===== src/rtl/video_pkg.sv =====
// Shared video constants and the frame-fetch FSM state type.
// Latency: n/a (declarations only).
// Backpressure: n/a.
package video_pkg;

  localparam int H_ACTIVE   = 1280;
  localparam int V_ACTIVE   = 720;
  localparam int PIXEL_BITS = 16;
  localparam int CHUNK_BITS = 128;
  // One RGB565 frame split into 128-bit chunks (115200).
  localparam int CHUNKS_PER_FRAME = H_ACTIVE * V_ACTIVE * PIXEL_BITS / CHUNK_BITS;

  typedef enum logic [1:0] {
    IDLE  = 2'd0,
    ISSUE = 2'd1,
    FLUSH = 2'd2
  } fetch_state_t;

endpackage


===== src/rtl/fetch_resp_buffer.sv =====
// Synchronous first-word-fall-through FIFO holding returned DRAM read beats.
// Latency: a write is visible on o_rd_vld/o_rd_dat the cycle after i_wr_vld.
// Backpressure: writes while full are ignored (the caller flags them); reads pop on o_rd_vld && i_rd_rdy.
// Ports: i_clk/i_rst_n clock and async active-low reset; i_wr_vld/i_wr_dat write side;
//        o_rd_vld/i_rd_rdy/o_rd_dat read side; o_full/o_empty/o_count occupancy.
module fetch_resp_buffer #(
  parameter int DEPTH = 8,
  parameter int WIDTH = 128,
  localparam int PTR_W = (DEPTH > 1) ? $clog2(DEPTH) : 1,
  localparam int CNT_W = $clog2(DEPTH + 1)
) (
  input  logic             i_clk,
  input  logic             i_rst_n,
  input  logic             i_wr_vld,
  input  logic [WIDTH-1:0] i_wr_dat,
  output logic             o_rd_vld,
  input  logic             i_rd_rdy,
  output logic [WIDTH-1:0] o_rd_dat,
  output logic             o_full,
  output logic             o_empty,
  output logic [CNT_W-1:0] o_count
);

  logic [WIDTH-1:0] r_mem [DEPTH];
  logic [PTR_W-1:0] r_wr_ptr, r_rd_ptr;
  logic [CNT_W-1:0] r_count;
  logic             w_wr, w_rd;

  assign o_full   = (r_count == CNT_W'(DEPTH));
  assign o_empty  = (r_count == '0);
  assign o_count  = r_count;
  assign o_rd_vld = !o_empty;
  assign o_rd_dat = r_mem[r_rd_ptr];
  assign w_wr     = i_wr_vld && !o_full;
  assign w_rd     = o_rd_vld && i_rd_rdy;

  always_ff @(posedge i_clk) begin
    if (w_wr) r_mem[r_wr_ptr] <= i_wr_dat;
  end

  always_ff @(posedge i_clk or negedge i_rst_n) begin
    if (!i_rst_n) begin
      r_wr_ptr <= '0;
      r_rd_ptr <= '0;
      r_count  <= '0;
    end else begin
      if (w_wr) r_wr_ptr <= (r_wr_ptr == PTR_W'(DEPTH - 1)) ? '0 : r_wr_ptr + PTR_W'(1);
      if (w_rd) r_rd_ptr <= (r_rd_ptr == PTR_W'(DEPTH - 1)) ? '0 : r_rd_ptr + PTR_W'(1);
      r_count <= r_count + CNT_W'(w_wr) - CNT_W'(w_rd);
    end
  end

endmodule


===== src/rtl/video_frame_fetcher.sv =====
// Walks one frame as 128-bit chunks, issues a DRAM read per chunk and streams the returned data out on AXIS.
// Latency: cmd_valid one cycle after entering ISSUE; rd_valid beat -> AXIS tvalid next cycle.
// Backpressure: credit limit MAX_OUTSTANDING plus registered FIFO almost-full gate command issue; read data is never stalled.
// Ports: clk_dram_ctrl/rst_dram_ctrl_n clock and async active-low reset; enable run level;
//        cmd_* read-command handshake; rd_* returned data (no ready); fifo_sender_axis_* output stream and af;
//        frame_done/busy/err_overflow status.
// Build option VIDEO_FETCH_DOUBLE_BUFFER_EN adds base_addr_a/base_addr_b/frame_sel; otherwise BASE_ADDR is the frame base.
module video_frame_fetcher #(
  parameter int                    ADDR_WIDTH       = 27,
  parameter int                    ADDR_STEP        = 8,
  parameter int                    CHUNKS_PER_FRAME = video_pkg::CHUNKS_PER_FRAME,
  parameter int                    MAX_OUTSTANDING  = 8,
  parameter logic [ADDR_WIDTH-1:0] BASE_ADDR        = '0
) (
  input  logic                  clk_dram_ctrl,
  input  logic                  rst_dram_ctrl_n,
  input  logic                  enable,
`ifdef VIDEO_FETCH_DOUBLE_BUFFER_EN
  input  logic [ADDR_WIDTH-1:0] base_addr_a,
  input  logic [ADDR_WIDTH-1:0] base_addr_b,
  input  logic                  frame_sel,
`endif
  output logic                  cmd_valid,
  input  logic                  cmd_ready,
  output logic [ADDR_WIDTH-1:0] cmd_addr,
  input  logic                  rd_valid,
  input  logic [127:0]          rd_data,
  output logic                  fifo_sender_axis_tvalid,
  input  logic                  fifo_sender_axis_tready,
  output logic [127:0]          fifo_sender_axis_tdata,
  output logic                  fifo_sender_axis_tlast,
  input  logic                  fifo_sender_axis_af,
  output logic                  frame_done,
  output logic                  busy,
  output logic                  err_overflow
);

  import video_pkg::*;

  localparam int                IDX_W    = (CHUNKS_PER_FRAME > 1) ? $clog2(CHUNKS_PER_FRAME) : 1;
  localparam int                CRD_W    = $clog2(MAX_OUTSTANDING + 1);
  localparam logic [IDX_W-1:0]  LAST_IDX = IDX_W'(CHUNKS_PER_FRAME - 1);
  localparam logic [CRD_W-1:0]  CRD_MAX  = CRD_W'(MAX_OUTSTANDING);

  fetch_state_t          r_state, w_state_nxt;
  logic                  r_af_q, r_cmd_valid, r_frame_done, r_err_overflow, w_busy;
  logic [ADDR_WIDTH-1:0] r_cmd_addr, r_frame_base, w_base_sel, w_base;
  logic [IDX_W-1:0]      r_issue_idx, w_issue_idx_nxt, r_out_idx;
  logic [CRD_W-1:0]      r_credits, w_credits_nxt, w_buf_cnt;
  logic                  w_cmd_fire, w_axis_fire, w_cmd_load, w_buf_wr, w_buf_full, w_buf_empty, w_tlast;

`ifdef VIDEO_FETCH_DOUBLE_BUFFER_EN
  assign w_base_sel = frame_sel ? base_addr_b : base_addr_a;
`else
  assign w_base_sel = BASE_ADDR;
`endif

  assign w_cmd_fire      = r_cmd_valid && cmd_ready;
  assign w_axis_fire     = fifo_sender_axis_tvalid && fifo_sender_axis_tready;
  assign w_issue_idx_nxt = !w_cmd_fire ? r_issue_idx :
                           (r_issue_idx == LAST_IDX) ? '0 : r_issue_idx + IDX_W'(1);
  assign w_credits_nxt   = r_credits + CRD_W'(w_cmd_fire) - CRD_W'(w_axis_fire);
  // The base is only resampled for chunk 0, so a frame never mixes two bases.
  assign w_base          = (w_issue_idx_nxt == '0) ? w_base_sel : r_frame_base;

  // A new command is loaded only when the slot is free (or being accepted now), credits
  // stay in range counting this cycle's traffic, and we are not at a frame boundary with
  // enable low (that boundary is where the FSM leaves ISSUE).
  assign w_cmd_load = (r_state == ISSUE) && (!r_cmd_valid || cmd_ready) &&
                      (w_credits_nxt < CRD_MAX) && !r_af_q &&
                      !(!enable && (w_issue_idx_nxt == '0));

  // A beat is only legitimate if some accepted command is still unreturned; with no
  // credits this reduces to credits==0.
  assign w_buf_wr = rd_valid && !w_buf_full && (w_buf_cnt < r_credits);

  always_comb begin
    w_state_nxt = r_state;
    w_busy      = (r_state != IDLE);
    case (r_state)
      IDLE:    if (enable) w_state_nxt = ISSUE;
      ISSUE:   if (!enable && (r_issue_idx == '0) && !r_cmd_valid) w_state_nxt = FLUSH;
      FLUSH: begin
        if (enable)                w_state_nxt = ISSUE;
        else if (r_credits == '0)  w_state_nxt = IDLE;
      end
      default: w_state_nxt = IDLE;
    endcase
  end

  always_ff @(posedge clk_dram_ctrl or negedge rst_dram_ctrl_n) begin
    if (!rst_dram_ctrl_n) begin
      r_state        <= IDLE;
      r_af_q         <= 1'b0;
      r_cmd_valid    <= 1'b0;
      r_cmd_addr     <= '0;
      r_frame_base   <= BASE_ADDR;
      r_issue_idx    <= '0;
      r_out_idx      <= '0;
      r_credits      <= '0;
      r_frame_done   <= 1'b0;
      r_err_overflow <= 1'b0;
    end else begin
      r_state      <= w_state_nxt;
      r_af_q       <= fifo_sender_axis_af;
      r_issue_idx  <= w_issue_idx_nxt;
      r_credits    <= w_credits_nxt;
      r_frame_done <= w_axis_fire && w_tlast;
      if (rd_valid && !w_buf_wr) r_err_overflow <= 1'b1;
      if (w_axis_fire) r_out_idx <= (r_out_idx == LAST_IDX) ? '0 : r_out_idx + IDX_W'(1);
      if (w_cmd_load) begin
        r_cmd_valid  <= 1'b1;
        r_cmd_addr   <= w_base + ADDR_WIDTH'(w_issue_idx_nxt) * ADDR_WIDTH'(ADDR_STEP);
        r_frame_base <= w_base;
      end else if (w_cmd_fire) begin
        r_cmd_valid  <= 1'b0;
      end
    end
  end

  fetch_resp_buffer #(
    .DEPTH (MAX_OUTSTANDING),
    .WIDTH (128)
  ) u_resp_buf (
    .i_clk    (clk_dram_ctrl),
    .i_rst_n  (rst_dram_ctrl_n),
    .i_wr_vld (w_buf_wr),
    .i_wr_dat (rd_data),
    .o_rd_vld (fifo_sender_axis_tvalid),
    .i_rd_rdy (fifo_sender_axis_tready),
    .o_rd_dat (fifo_sender_axis_tdata),
    .o_full   (w_buf_full),
    .o_empty  (w_buf_empty),
    .o_count  (w_buf_cnt)
  );

  assign w_tlast                = !w_buf_empty && (r_out_idx == LAST_IDX);
  assign fifo_sender_axis_tlast = w_tlast;
  assign cmd_valid              = r_cmd_valid;
  assign cmd_addr               = r_cmd_addr;
  assign frame_done             = r_frame_done;
  assign busy                   = w_busy;
  assign err_overflow           = r_err_overflow;

endmodule


===== config.mk =====
export PLATFORM = asap7
export DESIGN_NAME = video_frame_fetcher
export DESIGN_NICKNAME = d
export VERILOG_FILES = /design/src/rtl/video_pkg.sv /design/src/rtl/fetch_resp_buffer.sv /design/src/rtl/video_frame_fetcher.sv
export SDC_FILE = /design/constraint.sdc
export NUM_CORES = 1
export LEC_CHECK = 0
export ABC_AREA = 1
export BUFFER_PORTS_ARGS = -buffer_cell BUFx4_ASAP7_75t_R
export CAP_MARGIN = 20
export CORE_UTILIZATION = 50
export CORNER = BC
export CTS_BUF_LIST = BUFx16f_ASAP7_75t_R
export CTS_CLUSTER_SIZE = 14
export DETAILED_ROUTE_END_ITERATION = 16
export PLACE_DENSITY = 0.69
export SYNTH_ARGS = -nofsm -noshare
export SYNTH_HDL_FRONTEND = slang
export SYNTH_SLANG_ARGS = --single-unit

===== constraint.sdc =====
# times in ps, capacitances in fF
create_clock -name clk_dram_ctrl -period 1046 [get_ports clk_dram_ctrl]
set_input_delay 209.2 -clock clk_dram_ctrl [delete_from_list [all_inputs] [get_ports clk_dram_ctrl]]
set_output_delay 209.2 -clock clk_dram_ctrl [all_outputs]
set_load 3 [all_outputs]

==> results of run 1 <==
[critical path, cell delays in order, from the launching register on]
cell and delay [ps]:
DFFASRHQNx1 125, NOR2x2 85, INVx3 94, BUFx3 50, OA21x2 28, OA21x2 16
NOR2x1 7, AO21x1 20, BUFx4 21
[stage by stage]
stage / instance area (um2) / setup slack, ps / total power, mW
finish: 819 / 278 / 9.11
global route: 819 / 256 / 9.40
CTS: 819 / 273 / 9.13
detailed placement: 787 / 363 / 7.71
global placement: 787 / 362 / 7.69
floorplan: 772 / 493 / 6.89
[sequential cells by signal, indices dropped and copies added (netlist names), 2 cells and up]
name,count
r_frame_base,24
cmd_addr,24
r_out_idx,17
u_resp_buf.r_mem,1024
u_resp_buf.o_count,4
r_state,2
u_resp_buf.r_wr_ptr,3
r_credits,4
r_issue_idx,17
u_resp_buf.r_rd_ptr,3
[cell type report]
cell class / count / area (um2) / area share, %
clock inverters: 16 / 2.01 / 0.246
clock buffers: 92 / 29.5 / 3.60
repair buffers: 337 / 35.3 / 4.31
tie cells: 105 / 4.59 / 0.561
well taps: 361 / 10.5 / 1.29
inverters: 782 / 34.5 / 4.21
flip-flops and latches: 1126 / 337 / 41.2
multi-input cells: 3684 / 365 / 44.6
[worst paths after layout]
| check | slack, ps | cells after the start | start | endpoint |
|---|---|---|---|---|
| min reg2reg | 41 | 1 | r_frame_base[16] | r_frame_base[16] |
| max in group asynchronous | 790 | 1 | rst_dram_ctrl_n | u_resp_buf.r_wr_ptr[0] |
| max reg2reg | 553 | 16 | cmd_valid | cmd_addr[11] |
| min in group asynchronous | 148 | 1 | rst_dram_ctrl_n | cmd_addr[26] |
| max | 278 | 8 | u_resp_buf.r_rd_ptr[1] | fifo_sender_axis_tdata[73] |
| min | 41 | 1 | r_frame_base[16] | r_frame_base[16] |
[power by group]
part	internal [mW]	total, mW	switching, mW
combinational	2.31	4.39	2.08
clock	0.809	1.43	0.621
sequential	2.90	3.29	0.387
total	6.02	9.11	3.09
[layout by cell type (no fill, tap or decap), types with 93 or more instances in the layout]
cell	netlist	layout
DFFHQNx1	1024	1024
OA21x2	891	891
AO21x1	859	859
INVx1	776	781
NOR2x1	679	677
NAND2x1	631	628
BUFx4	0	292
AO221x1	128	128
OAI21x1	117	117
DFFASRHQNx1	102	102
TIEHIx1	1	102
BUFx16f	0	93
[routing by layer]
metal | vias to the layer above | GRT usage (%)
M4 | 351 | 2.29
M3 | 2287 | 21.7
M2 | 27900 | 27.4
M1 | 19600 | -
M5 | 6 | 2.35
M7 | - | 0
M6 | 0 | 0
[kinds of logic after synthesis]
logic type	synth area share, %
AND/OR/NAND/NOR	17.1
adder cells (fa/ha/maj)	0.0969
flip-flops	44.0
AO/OA/AOI/OAI	29.0
XOR/XNOR	1.37
other	0.0114
buffers and inverters	8.49
==> metrics, run 1 <==
share of synthesized flip-flops with an asynchronous set or reset=9.06%; endpoint class of the critical path=output pin; boundary pin count=296; final hold violation count=0; Post-Syn Instances=6,012; post-CTS setup buffers=0; CP Class=reg2out; starting density of the core=50.5%; Max Clock Skew=9.81 ps; vias post-DR=50,200; #FFs+latches synth=1,126; row count=144; Final Slew Violations=11; Worst-Skew Late Latency=75 ps; synth top area cells=DFFHQNx1, OA21x2, AO21x1; GRT Total Usage=11.0%; post-synth top area share=38.9%; Mapped Area=767 um2; Synth-to-Final Area Change=6.71%; vias in the first global route=45,300; part of the cycle the worst path needs=73.5%; PortBufs=292; die area=1700 um2; total clock buffers created by CTS=90; DR WL M3=7.44 mm; CTS Root Cell=BUFx16f; Core Util, Final=53.9%; ratio of cells with drive above 1 in the final layout=25.4%; Synth area leader=DFFHQNx1; f_max=1.30 GHz; violated checks=slew limit; CTS Buffer Depth=3; Final HPWL DP=9.67 mm; pin count of the biggest net entering global routing=138; WP data required=837 ps; Post-CTS Hold Buffers=0; Routed Antenna Nets=0; maxcap violations=0; Reg clk slew, reported paths=10 ps; total wire length=15.9 mm; core outline area=1520 um2; total negative slack=0 ps; total gr overflow=0; global-route wire length before repair=24.4 mm; non-filler instance count after layout=6,503; Seq/Total Area, Yosys=44.0%; ANT cells=0; total power divided by cell area=11,100 nW/um2; Synth Area per Inst=0.128 um2; minimum hold slack=41.3 ps; final setup fails=0; fin crit period=768 ps; Placed Instances=6,395; Worst Hold Class=reg2reg; yosys warns=1; TritonRoute pass-1 iters=6; H-tree depth=3; TritonCTS clock tree=done; Top Metal Used=M6; post-CTS sizing=0; GP Congestion=0.563; vias per cell=7.72; Leakage=469 nW; Fillers=7,850; status=finished, violations left; cell with the most instances after synthesis=DFFHQNx1; # clock sinks=1,126; crit start category=flip-flop; Die Ht=41.2 um; die span in x=41.2 um; Wirelength per Cell=2.44 um; Routed M2 length=6.63 mm; RSZ-0062 raised after global routing=false; headroom to the max-slew limit=-0.646%; Nets=6,264; largest fanout on the critical path=51; top_reg_cell synth=DFFHQNx1; DR WL M4=1.33 mm; count of cell types in the netlist=44; maximum vdd drop=4.44 mV; 1st-iter DRT viols=973; Arr. time, crit path=559 ps; Post-synth top cells=DFFHQNx1, OA21x2, AO21x1, INVx1, NOR2x1; DRC Markers=0; Slew @ Worst Pin=322 ps
(Power assumes the default switching activity.)
==> run 2, diff against run 1 <==
Settings changed: PLACE_DENSITY 0.69 to 0.72.
Clock period 1046 ps to 687 ps, I/O delays scaled along.
==> run 2 against run 1 <==
Against the previous run: worst setup slack got worse by 240 ps; die area unchanged; sequential cell count unchanged; hold slack got worse by 0.47 ps; clock-buffer cell count decreased by 1; sequential share of layout area fell by 0.16 points; cell count rose by 0.57%; largest power group unchanged; cell area rose by 0.38%; utilization rose by 0.21 points; the run still ends with slew limit unresolved; routed wire length up 3.6%; register-to-register slack got worse by 350 ps; global-route usage up 0.41 points.
==> metrics, run 2 (same netlist as run 1, synthesis figures left out) <==
status=finished, violations left; violated checks=slew limit; boundary pin count=296 (unchanged); part of the cycle the worst path needs=94.6%; core outline area=1520 um2 (unchanged); Worst Hold Class=reg2reg; total negative slack=0 ps (unchanged); minimum hold slack=40.8 ps (-0.465 ps); largest fanout on the critical path=67 (+31%); hold path start=r_frame_base[16]; RSZ-0062 raised after global routing=false; row count=144 (unchanged); Post-CTS Hold Buffers=0 (unchanged); pre-CTS setup slack=128 ps (-235 ps); Synth-to-Final Area Change=7.12%; endpoint class of the critical path=output pin; Final Slew Violations=33 (+22); # clock sinks=1,126 (unchanged); setup ws final=37.4 ps (-240 ps); Die Ht=41.2 um (unchanged); ratio of cells with drive above 1 in the final layout=25.9% (+0.45 points); total power divided by cell area=16,800 nW/um2 (+51%); DRC Markers=0 (unchanged); crit start category=flip-flop; Slew @ Worst Pin=357 ps (+34.6 ps); GP Congestion=0.576 (+2.3%); Arr. time, crit path=512 ps (-47 ps); Leakage=475 nW (+1.2%); Max Clock Skew=9.35 ps (-0.459 ps); Reg clk slew, reported paths=10 ps (about the same); FF-to-FF Start=cmd_valid; ANT cells=0 (unchanged); slowest CP cell=NOR2x2; vias per cell=7.82 (+1.3%); vias post-DR=51,100 (+1.9%); CP Class=reg2out; total clock buffers created by CTS=90 (unchanged); Worst-Skew Late Latency=73 ps (about the same); CP max stage delay=66 ps (-60 ps); commonest non-fill, non-tap cell in the layout=DFFHQNx1; CP Cell Sequence=INVx3, NOR2x2, BUFx3, NAND2x1, OA211x2, NOR2x1, AO21x1, BUFx4; H-tree depth=3 (unchanged); Largest Register=u_resp_buf.r_mem; die span in x=41.2 um (unchanged); GRT Total Usage=11.4% (+0.41 points); maxcap violations=0 (unchanged); total gr overflow=0 (unchanged); Wirelength per Cell=2.52 um (+3.0%); Largest register FFs=1,024 (unchanged); vias in the first global route=46,000 (+1.4%); maximum vdd drop=5.60 mV (+26%); headroom to the max-slew limit=-11.5% (-11 points); final setup fails=0 (unchanged); global-route wire length before repair=25.1 mm (+2.9%); final hold violation count=0 (unchanged); TritonRoute pass-1 iters=4 (-2); f_max=1.54 GHz; Final HPWL DP=10.1 mm (+4.1%); TritonCTS clock tree=done; CP Launch Point=u_resp_buf.r_rd_ptr[0]; fin crit period=650 ps; Routed Antenna Nets=0 (unchanged); WP data required=550 ps (-287 ps); CTS Root Cell=BUFx16f; PortBufs=292 (unchanged); Nets=6,304 (+0.64%); post-CTS sizing=0 (unchanged); commonest non-fill, non-tap cells in the layout=DFFHQNx1, OA21x2, AO21x1, INVx1, NOR2x1; starting density of the core=50.5% (unchanged); Core Util, Final=54.1% (+0.21 points); pin count of the biggest net entering global routing=130 (-5.8%); 1st-iter DRT viols=1,075 (+10%); post-CTS setup buffers=0 (unchanged); die area=1700 um2 (unchanged); total power=13.8 mW (+52%); CTS Buffer Depth=3 (unchanged); Fillers=7,673 (-2.3%); total wire length=16.5 mm (+3.6%)
==> run 2: report_power, final <==
| group | leakage [nW] | switching (mW) | internal (mW) | total (mW) |
|---|---|---|---|---|
| registers | 165 | 0.568 | 4.42 | 4.99 |
| logic | 280 | 3.23 | 3.47 | 6.70 |
| clock network | 30.3 | 0.932 | 1.21 | 2.14 |
==> run 2: stage by stage <==
stage	cells	area (um2)
6_report	6540	822
5_1_grt	6540	822
4_1_cts	6540	822
3_5_place_dp	6435	792
3_3_place_gp	6434	791
2_1_floorplan	6115	772
==> run 2: critical path, delay by kind of cell (launching register included) <==
family / cells / cell delay, ps
compound gates: 2 / 48
flops: 1 / 48
buf+inv: 3 / 118
simple gates: 3 / 111
==> run 2: final timing paths <==
kind | slack, ps | cells after the start | to
max | 37 | 8 | fifo_sender_axis_tdata[100]
min reg2reg | 41 | 1 | r_frame_base[16]
min | 41 | 1 | r_frame_base[16]
max reg2reg | 203 | 20 | cmd_addr[18]
min in group asynchronous | 87 | 1 | r_frame_base[20]
max in group asynchronous | 530 | 1 | u_resp_buf.r_wr_ptr[1]
==> run 2: routing by layer <==
layer	up-vias	wire (um)	GRT usage, %	part of all wire [%]
M7	-	0	0	0
M6	0	0	0	0
M5	2	371	2.06	2.3
M4	357	1680	2.53	10
M3	2701	7850	23.0	48
M2	28400	6560	28.0	40
M1	19700	-	-	-
==> run 2: cell type report <==
class | instances | area [um2] | share of cell area [%]
Clock buffer | 91 | 29.2 | 3.55
Clock inverter | 14 | 1.20 | 0.145
Inverter | 782 | 34.5 | 4.19
Multi-Input combinational cell | 3684 | 365 | 44.4
Sequential cell | 1126 | 337 | 41.0
Tap cell | 361 | 10.5 | 1.28
Tie cell | 105 | 4.59 | 0.559
Timing Repair Buffer | 377 | 39.5 | 4.81
